[src/rtl/tdm_demux_pkg.sv]
// Shared constants and FSM encoding for the 8-channel TDM receive path.
package tdm_demux_pkg;

    localparam int NCH   = 8;
    localparam int SEL_W = 3;
    localparam logic [SEL_W-1:0] SLOT_LAST = 3'd7;

    typedef enum logic {
        HUNT    = 1'b0,
        COLLECT = 1'b1
    } rx_state_t;

endpackage

[src/rtl/tdm_slot_ctr.sv]
// Slot index counter: load-to-1 on an accepted sync beat, +1 per data beat.
// wrap_o marks the last slot of the frame.
module tdm_slot_ctr
    import tdm_demux_pkg::*;
(
    input  logic             clk_i,
    input  logic             rst_ni,
    input  logic             load1_i,
    input  logic             inc_i,
    output logic [SEL_W-1:0] sel_o,
    output logic             wrap_o
);

    logic [SEL_W-1:0] sel_q, sel_d;

    always_comb begin
        sel_d = sel_q;
        if (load1_i) begin
            sel_d = SEL_W'(1);
        end else if (inc_i) begin
            sel_d = sel_q + 1'b1;
        end
    end

    always_ff @(posedge clk_i or negedge rst_ni) begin
        if (!rst_ni) begin
            sel_q <= '0;
        end else begin
            sel_q <= sel_d;
        end
    end

    assign sel_o  = sel_q;
    assign wrap_o = (sel_q == SLOT_LAST);

endmodule

[src/rtl/tdm_demux8_rx.sv]
// TDM 8:1 receive demux; q/q_valid appear 1 cycle after the slot-7 beat, no backpressure.
// Optional SYNC_CHECK_EN adds a sticky sync_err flag; recovery is identical either way.
module tdm_demux8_rx
    import tdm_demux_pkg::*;
#(
    parameter int W = 1
) (
    input  logic               clk,
    input  logic               rst_n,
    input  logic [W-1:0]       din,
    input  logic               din_valid,
    input  logic               frame_start,
    output logic [NCH*W-1:0]   q,
    output logic               q_valid,
    output logic [SEL_W-1:0]   sel,
    output logic               sync_err
);

    rx_state_t        state_q, state_d;
    logic [W-1:0]     shadow_q [0:NCH-2];
    logic [NCH*W-1:0] q_q, q_next;
    logic             q_valid_q;
    logic             load1, inc, wrap, publish;

    tdm_slot_ctr u_slot_ctr (
        .clk_i   (clk),
        .rst_ni  (rst_n),
        .load1_i (load1),
        .inc_i   (inc),
        .sel_o   (sel),
        .wrap_o  (wrap)
    );

    // frame_start always restarts the frame, in HUNT or as an early sync in COLLECT.
    always_comb begin
        state_d = state_q;
        load1   = 1'b0;
        inc     = 1'b0;
        publish = 1'b0;
        if (din_valid) begin
            if (frame_start) begin
                load1   = 1'b1;
                state_d = COLLECT;
            end else if (state_q == COLLECT) begin
                if (sel == '0) begin
                    state_d = HUNT;
                end else begin
                    inc     = 1'b1;
                    publish = wrap;
                end
            end
        end
    end

    // The slot-7 sample goes straight into q, so it needs no shadow register.
    always_comb begin
        q_next = '0;
        for (int k = 0; k < NCH - 1; k++) begin
            q_next[k*W +: W] = shadow_q[k];
        end
        q_next[(NCH-1)*W +: W] = din;
    end

    always_ff @(posedge clk or negedge rst_n) begin
        if (!rst_n) begin
            state_q   <= HUNT;
            q_q       <= '0;
            q_valid_q <= 1'b0;
            for (int k = 0; k < NCH - 1; k++) begin
                shadow_q[k] <= '0;
            end
        end else begin
            state_q   <= state_d;
            q_valid_q <= publish;
            if (publish) begin
                q_q <= q_next;
            end
            if (load1) begin
                shadow_q[0] <= din;
            end else if (inc && !wrap) begin
                shadow_q[sel] <= din;
            end
        end
    end

    assign q       = q_q;
    assign q_valid = q_valid_q;

`ifdef SYNC_CHECK_EN
    logic sync_err_q;
    logic sync_evt;

    assign sync_evt = din_valid && (state_q == COLLECT) &&
                      (frame_start ? (sel != '0) : (sel == '0));

    always_ff @(posedge clk or negedge rst_n) begin
        if (!rst_n) begin
            sync_err_q <= 1'b0;
        end else if (sync_evt) begin
            sync_err_q <= 1'b1;
        end
    end

    assign sync_err = sync_err_q;
`else
    assign sync_err = 1'b0;
`endif

endmodule
[config.mk]
export PLATFORM = ihp-sg13g2
export DESIGN_NAME = tdm_demux8_rx
export DESIGN_NICKNAME = d
export VERILOG_FILES = /design/src/rtl/tdm_demux_pkg.sv /design/src/rtl/tdm_slot_ctr.sv /design/src/rtl/tdm_demux8_rx.sv
export SDC_FILE = /design/constraint.sdc
export NUM_CORES = 1
export LEC_CHECK = 0
export BUFFER_PORTS_ARGS = -buffer_cell sg13g2_buf_2
export CORE_MARGIN = 35
export CORE_UTILIZATION = 40
export CTS_CLUSTER_DIAMETER = 150
export CTS_CLUSTER_SIZE = 8
export DETAILED_ROUTE_END_ITERATION = 16
export GPL_ROUTABILITY_DRIVEN = 0
export GPL_TIMING_DRIVEN = 0
export HOLD_SLACK_MARGIN = 0.05
export PLACE_DENSITY_LB_ADDON = 0.05
export SLEW_MARGIN = 20
export SYNTH_ARGS = -nofsm -noshare
export SYNTH_HDL_FRONTEND = slang
export SYNTH_HIERARCHICAL = 1
export SYNTH_SLANG_ARGS = --single-unit
[constraint.sdc]
create_clock -name clk -period 1.5 [get_ports clk]
set_input_delay 0.375 -clock clk [delete_from_list [all_inputs] [get_ports clk]]
set_output_delay 0.375 -clock clk [all_outputs]
set_load 0.02 [all_outputs]
==> flow_metrics.env, run 1 <==
export IMPL_crit_path_top_delay_cell="dfrbpq_1"
export IMPL_core_area_um2=3570
export IMPL_grt_max_degree=9
export IMPL_final_layout_size_suffix_gt1_share_pct=29.3
export IMPL_leakagePower_uw=0.119
export IMPL_antenna_found_initial=0
export IMPL_vias_per_cell=5.91
export IMPL_drv_fanout=0
export IMPL_synth_top_area_cell="dfrbpq_1"
export IMPL_clock_skew_ns=0.00233
export IMPL_crit_path_cell_trace="and3_1, inv_1, nor3_2, buf_8, buf_1, mux2_1"
export IMPL_grt_first_pass_wirelength_mm=3.98
export IMPL_wl_metal3_mm=1.35
export IMPL_cp_end_kind="flop"
export IMPL_critPathMaxFanout=8
export IMPL_final_setup_viol_count=0
export IMPL_fin_total_pwr_uw=1440
export IMPL_dr_pass1_iters=4
export IMPL_syn_inst=66
export IMPL_hold_path_end="q_next[1]"
export IMPL_grt_pass1_vias=630
export IMPL_finalMaxSlewViolations=0
export IMPL_tap_cells=0
export IMPL_fp_dieH_um=133
export IMPL_die_x_um=133
export IMPL_maxCapViolations=0
export IMPL_grt_usage_pct=2.14
export IMPL_seq_area_frac_synth_pct=61.5
export IMPL_slew_headroom_pct=90.9
export IMPL_cp_buffers_inverters=3
export IMPL_worstHoldPathCells=1
export IMPL_ios=18
export IMPL_clk_pin_slew_ns=0.06
export IMPL_drc=0
export IMPL_cts_buffers=5
export IMPL_cts_root_buf="buf_2"
export IMPL_cpLargestDelayFamily="buffers and inverters"
export IMPL_placementRows=15
export IMPL_hold_class="reg2reg"
export IMPL_cts_tree="done"
export IMPL_timing_rr_start="u_slot_ctr/sel_o[2]"
export IMPL_cts_setup_buffers=0
export IMPL_drtIter0Drc=14
export IMPL_cts_repair_resized=0
export IMPL_r2r_slack_ns=0.26
export IMPL_diodes=0
export IMPL_rsz0062_at_grt="false"
export IMPL_dieArea_um2=17700
export IMPL_htree_num_levels=2
export IMPL_hp_start="q_next[1]"
export IMPL_avgSynthCellArea_um2=24.1
export IMPL_area_growth_pct=14.2
export IMPL_finalCriticalPeriod_ns=1.24
export IMPL_ys_ff_latch=20
export IMPL_dpl_hpwl_mm=2.02
export IMPL_worst_pin_slew_ns=0.229
export IMPL_fin_nets=99
export IMPL_grt_overflow=0
export IMPL_period_share_pct=82.6
export IMPL_cts_path_max_buffers=2
export IMPL_outcome="complete, no violations"
export IMPL_ant_nets=0
export IMPL_start_util_pct=44.7
export IMPL_vias=544
export IMPL_path_class="reg2reg"
export IMPL_powerDensity_nw_per_um2=790
export IMPL_synthDistinctLibCells=21
export IMPL_critPathRequiredTime_ns=1.58
export IMPL_synth_area_um2=1590
export IMPL_wl_metal4_um=1
export IMPL_clock_latency_ns=0.19
export IMPL_portBuffers=16
export IMPL_synthesis_nets=71
export IMPL_synth_top_cell_area_share_pct=61.5
export IMPL_fmax_ghz=0.808
export IMPL_wl_mm=2.61
export IMPL_slowest_delay_ns=0.28
export IMPL_finalSetupTns_ns=0
export IMPL_wl_metal2_mm=1.26
export IMPL_finalHoldViolCount=0
export IMPL_crit_path_start_kind="flop"
export IMPL_postCtsHoldBufs=0
export IMPL_synth_main_ff_cell="dfrbpq_1"
export IMPL_clock_sinks=20
export IMPL_r2r_end="q[5]"
export IMPL_synth_area_leaders="dfrbpq_1 62%, mux2_1 17%, nor4_1 3.4%, nor3_2 2.1%, xor2_1 1.8%"
export IMPL_startpoint="u_slot_ctr/sel_o[2]"
export IMPL_fillers=198
export IMPL_worstRegToRegCells=6
export IMPL_post_drt_wl_per_cell_um=28.3
export IMPL_arrival_ns=1.31
export IMPL_ys_warn_count=4
export IMPL_ir_drop_mv=5.52
==> synthesized netlist by cell type (2+ instances only) <==
| cell | number |
|---|---|
| a21o_1 | 2 |
| dfrbpq_1 | 20 |
| inv_1 | 3 |
| mux2_1 | 15 |
| nand2_1 | 2 |
| nor2_1 | 3 |
| nor3_2 | 2 |
| nor4_1 | 5 |
| xor2_1 | 2 |
==> final cells by class <==
cell class / count / area, um2 / area share [%]
Timing Repair Buffer: 21 / 181 / 9.97
Multi-Input combinational cell: 39 / 544 / 29.9
Buffer: 3 / 45.4 / 2.49
Sequential cell: 20 / 980 / 53.8
Tie cell: 1 / 7.26 / 0.399
Inverter: 3 / 16.3 / 0.897
Clock buffer: 5 / 45.4 / 2.49
==> power breakdown <==
part           internal [uW]  switching, uW  total, uW
Clock                   66.3            106        173
Combinational            142            148        290
Sequential               914           61.7        976
Total                   1120            316       1440
==> per-stage QoR <==
step                instances  worst slack (ns)  util, %  instance area [um2]  hold WS [ns]
floorplan                  66             0.460        -                 1590         0.292
global placement           82             0.348     48.8                 1740         0.303
detailed placement         87             0.123     49.8                 1770         0.309
CTS                        92             0.249     51.0                 1820         0.326
global route               92             0.167     51.0                 1820         0.332
finish                     92             0.262     51.0                 1820         0.322
==> worst max-delay path by stage <==
stage	to	slack, ns	depth (start not counted)
floorplan	u_slot_ctr/sel_o[2]	0.46	6
global placement	q_next[4]	0.35	5
detailed placement	q[1]	0.12	7
CTS	q[1]	0.25	6
global route	q[1]	0.17	6
finish	q[5]	0.26	6
==> per-layer routing <==
metal,up-vias,track usage [%],part of all wire [%]
Metal3,2,4.20,52
Metal4,0,0,0.038
Metal2,244,4.34,48
Metal5,-,0,0
Metal1,298,-,-
==> cells in the final DEF, fill, tap and decap left out <==
cell,count
buf_2,21
nand2b_1,1
nand2_1,2
nor4_1,5
buf_1,6
dfrbpq_1,20
a21o_1,2
inv_1,3
mux2_1,15
nor3_2,2
xor2_1,2
and3_1,1
nor4_2,1
or2_2,1
nor2_1,3
nand3b_1,1
and2_1,1
buf_8,1
tielo,1
buf_4,1
nand3_1,1
or2_1,1
==> flip-flops by register name, indices dropped and copies added, names as in the netlist <==
register,count
q,8
q_next,7
u_slot_ctr/sel_o,3
q_valid,1
state_q,1
==> logic make-up after synthesis <==
family / after synthesis / share of synthesized area (%)
DFF: 20 / 61.5
buffers and inverters: 6 / 3.87
AOI/OAI and AO/OA: 2 / 1.59
xor gates and xnor gates: 2 / 1.82
other: 1 / 0.456
and+or+nand+nor: 20 / 13.7
muxes: 15 / 17.1
Power figures use the tool's default switching activity.
==> inputs of run 2 (changes only) <==
==> constraint.sdc (replaced) <==
create_clock -name clk -period 1 [get_ports clk]
set_input_delay 0.25 -clock clk [delete_from_list [all_inputs] [get_ports clk]]
set_output_delay 0.25 -clock clk [all_outputs]
set_load 0.02 [all_outputs]
==> flow_metrics.env, run 2 (synthesis gave the netlist of run 1 again) <==
export IMPL_p_switching_uw=505
export IMPL_p_sw_share_pct=22.3
export IMPL_combPwrFrac_pct=24.3
export IMPL_startpoint="u_slot_ctr/sel_o[1]"
export IMPL_clk_pin_slew_ns=0.06
export IMPL_arrival_ns=1.04
export IMPL_final_layout_size_suffix_gt1_share_pct=37.4
export IMPL_cts_tree="done"
export IMPL_worstHoldPathCells=3
export IMPL_grt_overflow=0
export IMPL_place_area_um2=1770
export IMPL_die_x_um=133
export IMPL_crit_path_top_delay_cell="mux2_1"
export IMPL_drtIter0Drc=8
export IMPL_timing_rr_start="u_slot_ctr/sel_o[1]"
export IMPL_dpl_worst_slack_ns=-0.252
export IMPL_ir_drop_mv=5.64
export IMPL_fillers=186
export IMPL_antenna_found_initial=0
export IMPL_diodes=0
export IMPL_drc=0
export IMPL_hp_start="din_valid"
export IMPL_finalHoldViolCount=0
export IMPL_clock_skew_ns=0.00339
export IMPL_place_inst=87
export IMPL_fin_nets=106
export IMPL_clock_sinks=20
export IMPL_portBuffers=16
export IMPL_stdcell_count=99
export IMPL_worstRegToRegCells=5
export IMPL_tap_cells=0
export IMPL_final_common_cell="buf_2"
export IMPL_finalCriticalPeriod_ns=0.964
export IMPL_hold_slack_ns=0.306
export IMPL_leakagePower_uw=0.115
export IMPL_core_area_um2=3570
export IMPL_wl_metal3_mm=1.42
export IMPL_critPathRequiredTime_ns=1.08
export IMPL_placementRows=15
export IMPL_dpl_hpwl_mm=2.02
export IMPL_slew_headroom_pct=90.9
export IMPL_mostFrequentLayoutCells="23 x buf_2, 16 x dfrbpq_1, 15 x mux2_1"
export IMPL_r2r_end="q_next[6]"
export IMPL_outcome="complete, no violations"
export IMPL_finalMaxSlewViolations=0
export IMPL_hold_class="in2reg"
export IMPL_critPathMaxFanout=4
export IMPL_htree_num_levels=2
export IMPL_period_share_pct=96.4
export IMPL_fmax_ghz=1.04
export IMPL_cts_buffers=5
export IMPL_grt_max_degree=9
export IMPL_cts_path_max_buffers=2
export IMPL_final_setup_viol_count=0
export IMPL_ios=18
export IMPL_pwr_share_seq_pct=64.1
export IMPL_largest_register_ffs=8
export IMPL_dieArea_um2=17700
export IMPL_vias_per_cell=5.94
export IMPL_final_area_um2=1930
export IMPL_grt_first_pass_wirelength_mm=4.15
export IMPL_fp_dieH_um=133
export IMPL_drv_fanout=0
export IMPL_path_class="reg2reg"
export IMPL_clock_latency_ns=0.19
export IMPL_p_clk_share_pct=11.6
export IMPL_wl_metal2_mm=1.33
export IMPL_rsz0062_at_grt="true"
export IMPL_postCtsHoldBufs=0
export IMPL_critPathMostFrequentCell="buf_2"
export IMPL_cellInternalPower_uw=1760
export IMPL_slowest_delay_ns=0.20
export IMPL_dr_pass1_iters=4
export IMPL_cts_root_buf="buf_2"
export IMPL_grt_pass1_vias=657
export IMPL_hold_path_end="state_q"
export IMPL_powerDensity_nw_per_um2=1170
export IMPL_crit_path_start_kind="flop"
export IMPL_area_growth_pct=21.3
export IMPL_cp_end_kind="flop"
export IMPL_vias=588
export IMPL_post_drt_wl_per_cell_um=27.8
export IMPL_wl_mm=2.75
export IMPL_ant_nets=0
export IMPL_fin_ws_ns=0.0360
export IMPL_start_util_pct=44.7
export IMPL_maxCapViolations=0
export IMPL_grt_usage_pct=2.22
export IMPL_wl_metal4_um=1
export IMPL_crit_path_cell_trace="buf_2, buf_2, nand2b_1, nor4_1, mux2_1"
export IMPL_worst_pin_slew_ns=0.229
export IMPL_r2r_slack_ns=0.04
run 2: cell types whose count changed in the layout (fill, tap and decap cells not counted), sizes merged:
cell / previous run / this run
buf: 29 / 36
run 2: through the flow:
step / util, % / setup TNS [ns] / power [uW]
after floorplan: - / 0 / 1760
after global placement: 48.8 / -0.0714 / 1910
after detailed placement: 49.8 / -2.06 / 1930
after CTS: 52.8 / 0 / 2230
after global routing: 54.2 / -0.0244 / 2360
final: 54.2 / 0 / 2270
run 2: metal layers:
metal	vias up	global-route usage, %	part of all wire, %
Metal3	2	4.32	52
Metal2	274	4.57	48
Metal1	312	-	-
Metal4	0	0	0.036
Metal5	-	0	0
run 2: power by group through the flow:
stage                     Clock [uW]  Combinational (uW)  Sequential (uW)
final                            262                 551             1450
after global routing             294                 601             1470
after CTS                        271                 516             1450
after detailed placement           0                 442             1490
after global placement             0                 407             1500
after floorplan                    0                 225             1530
run 2: layout make-up:
cell class	count	area [um2]	share of cell area (%)
Multi-Input combinational cell	39	555	28.7
Clock buffer	5	45.4	2.35
Tie cell	1	7.26	0.376
Buffer	3	45.4	2.35
Sequential cell	20	987	51.1
Timing Repair Buffer	28	276	14.3
Inverter	3	16.3	0.845
run 2: repair_timing:
item                       4_1_cts  5_1_grt
pin swaps                        0        1
gates resized for setup          8        4
setup endpoints to repair        8       10
setup buffers                    4        3
run 2: worst max path at each step:
stage                      endpoint  slack (ns)  depth (start not counted)
after floorplan                q[0]       0.006                          5
after CTS                 q_next[3]        0.04                          5
after global placement    q_next[4]       -0.03                          5
after detailed placement       q[1]       -0.25                          7
after global routing      q_next[6]       -0.01                          5
final                     q_next[6]        0.04                          5
run 2: worst max-delay path, delay by kind of cell (launching register included):
kind | cells | cell delay, ns
flops | 1 | 0.19
simple gates | 2 | 0.27
buf+inv | 2 | 0.19
mux | 1 | 0.20
==> inputs of run 3 (changes only) <==
--- a/config.mk
+++ b/config.mk
@@ -6,7 +6,7 @@
 export NUM_CORES = 1
 export LEC_CHECK = 0
 export BUFFER_PORTS_ARGS = -buffer_cell sg13g2_buf_2
-export CORE_MARGIN = 35
+export CORE_MARGIN = 20
 export CORE_UTILIZATION = 40
 export CTS_CLUSTER_DIAMETER = 150
 export CTS_CLUSTER_SIZE = 8
==> flow_metrics.env, run 3 (synthesis gave the netlist of run 1 again) <==
export IMPL_fin_nets=103
export IMPL_final_common_cell="buf_2"
export IMPL_crit_path_top_delay_cell="dfrbpq_2"
export IMPL_wl_metal4_um=17
export IMPL_drc=0
export IMPL_cts_path_max_buffers=2
export IMPL_hp_start="din_valid"
export IMPL_grt_first_pass_wirelength_mm=3.97
export IMPL_post_route_util_pct=53.2
export IMPL_antenna_found_initial=0
export IMPL_drtIter0Drc=22
export IMPL_largest_register_ffs=8
export IMPL_leakagePower_uw=0.115
export IMPL_finalCriticalPeriod_ns=0.981
export IMPL_clock_skew_ns=0.00614
export IMPL_timing_rr_start="u_slot_ctr/sel_o[1]"
export IMPL_slew_headroom_pct=90.9
export IMPL_maxCapViolations=0
export IMPL_path_class="reg2reg"
export IMPL_slowest_delay_ns=0.20
export IMPL_fp_dieH_um=103
export IMPL_r2r_end="q_next[6]"
export IMPL_cts_root_buf="buf_2"
export IMPL_cts_tree="done"
export IMPL_placementRows=15
export IMPL_finalSetupTns_ns=0
export IMPL_hold_class="in2reg"
export IMPL_grt_pass1_vias=650
export IMPL_wl_mm=2.44
export IMPL_final_layout_size_suffix_gt1_share_pct=37.5
export IMPL_fin_total_pwr_uw=2220
export IMPL_ir_drop_mv=7.66
export IMPL_mostFrequentLayoutCells="23 x buf_2, 17 x dfrbpq_1, 15 x mux2_1"
export IMPL_grt_max_degree=9
export IMPL_clock_latency_ns=0.19
export IMPL_ios=18
export IMPL_area_growth_pct=19.0
export IMPL_finalHoldViolCount=0
export IMPL_arrival_ns=1.05
export IMPL_r2r_slack_ns=0.02
export IMPL_clk_pin_slew_ns=0.06
export IMPL_ant_nets=0
export IMPL_htree_num_levels=2
export IMPL_vias_per_cell=5.91
export IMPL_tap_cells=0
export IMPL_crit_path_cell_trace="buf_2, buf_1, nand2b_1, nor4_1, mux2_1"
export IMPL_grt_overflow=0
export IMPL_powerDensity_nw_per_um2=1170
export IMPL_vias=567
export IMPL_crit_path_start_kind="flop"
export IMPL_post_drt_wl_per_cell_um=25.4
export IMPL_worstRegToRegCells=5
export IMPL_grt_usage_pct=3.54
export IMPL_die_x_um=103
export IMPL_dr_pass1_iters=4
export IMPL_worstHoldPathCells=3
export IMPL_portBuffers=16
export IMPL_critPathRequiredTime_ns=1.07
export IMPL_cts_buffers=5
export IMPL_fin_ws_ns=0.0190
export IMPL_core_area_um2=3570
export IMPL_outcome="complete, no violations"
export IMPL_period_share_pct=98.1
export IMPL_hold_path_end="state_q"
export IMPL_fmax_ghz=1.02
export IMPL_cp_end_kind="flop"
export IMPL_finalMaxSlewViolations=0
export IMPL_postCtsHoldBufs=0
export IMPL_wl_metal3_mm=1.22
export IMPL_start_util_pct=44.7
export IMPL_final_setup_viol_count=0
export IMPL_diodes=0
export IMPL_critPathMaxFanout=4
export IMPL_final_area_um2=1900
export IMPL_place_area_um2=1770
export IMPL_clock_sinks=20
export IMPL_rsz0062_at_grt="true"
export IMPL_worst_pin_slew_ns=0.227
export IMPL_drv_fanout=0
export IMPL_dpl_hpwl_mm=1.78
export IMPL_dieArea_um2=10600
export IMPL_wl_metal2_mm=1.20
export IMPL_dpl_worst_slack_ns=-0.277
==> run 3: cell types whose count changed in the layout (fill, tap and decap cells not counted) <==
| cell | previous run | this run |
|---|---|---|
| buf_1 | 8 | 6 |
| nor2_2 | 0 | 1 |
| nor2_1 | 3 | 2 |
| buf_8 | 3 | 2 |
| dfrbpq_2 | 4 | 3 |
| dfrbpq_1 | 16 | 17 |
==> run 3: power by group <==
part | internal, uW | switching, uW
Clock | 99.4 | 157
Combinational | 251 | 264
Sequential | 1380 | 69.5
==> run 3: worst max path at each step <==
stage	slack [ns]	cells past startpoint	start	endpoint
finish	0.02	5	u_slot_ctr/sel_o[1]	q_next[6]
global route	-0.03	5	u_slot_ctr/sel_o[1]	q_next[2]
CTS	0.03	5	u_slot_ctr/sel_o[1]	q_next[6]
detailed placement	-0.28	7	frame_start	q[6]
global placement	-0.03	5	frame_start	q_next[4]
floorplan	0.006	5	u_slot_ctr/sel_o[0]	q[0]
==> run 3: what timing repair did <==
action                                  CTS  global route
setup buffers                             4             0
cloned                                    0             0
endpoints found under the setup margin    9            11
resized for setup                         8             2
endpoints found under the hold margin     0             0
pin swaps                                 0             1
==> run 3: cell type report <==
class                   instances  area [um2]
clock buffers                   5        45.4
multi-input cells              39         559
plain buffers                   3        45.4
inverters                       3        16.3
flip-flops and latches         20         985
repair buffers                 25         238
fillers                       195        1670
tie cells                       1        7.26
==> run 3: metal layers <==
metal	up-vias	part of all wire [%]	track usage, %
Metal5	-	0	0
Metal4	0	0.70	0
Metal3	4	50	6.37
Metal2	256	49	7.95
Metal1	307	-	-
==> run 3: worst max-delay path, delay by kind of cell, from the launching register on <==
| family | cells | cell delay, ns |
|---|---|---|
| AND/OR/NAND/NOR | 2 | 0.28 |
| buffers and inverters | 2 | 0.20 |
| multiplexers | 1 | 0.20 |
| flip-flops | 1 | 0.20 |
==> run 3: per-stage QoR <==
stage	cells	hold slack, ns
after floorplan	66	0.292
after global placement	82	0.303
after detailed placement	87	0.309
after CTS	96	0.303
after global routing	96	0.302
final	96	0.306
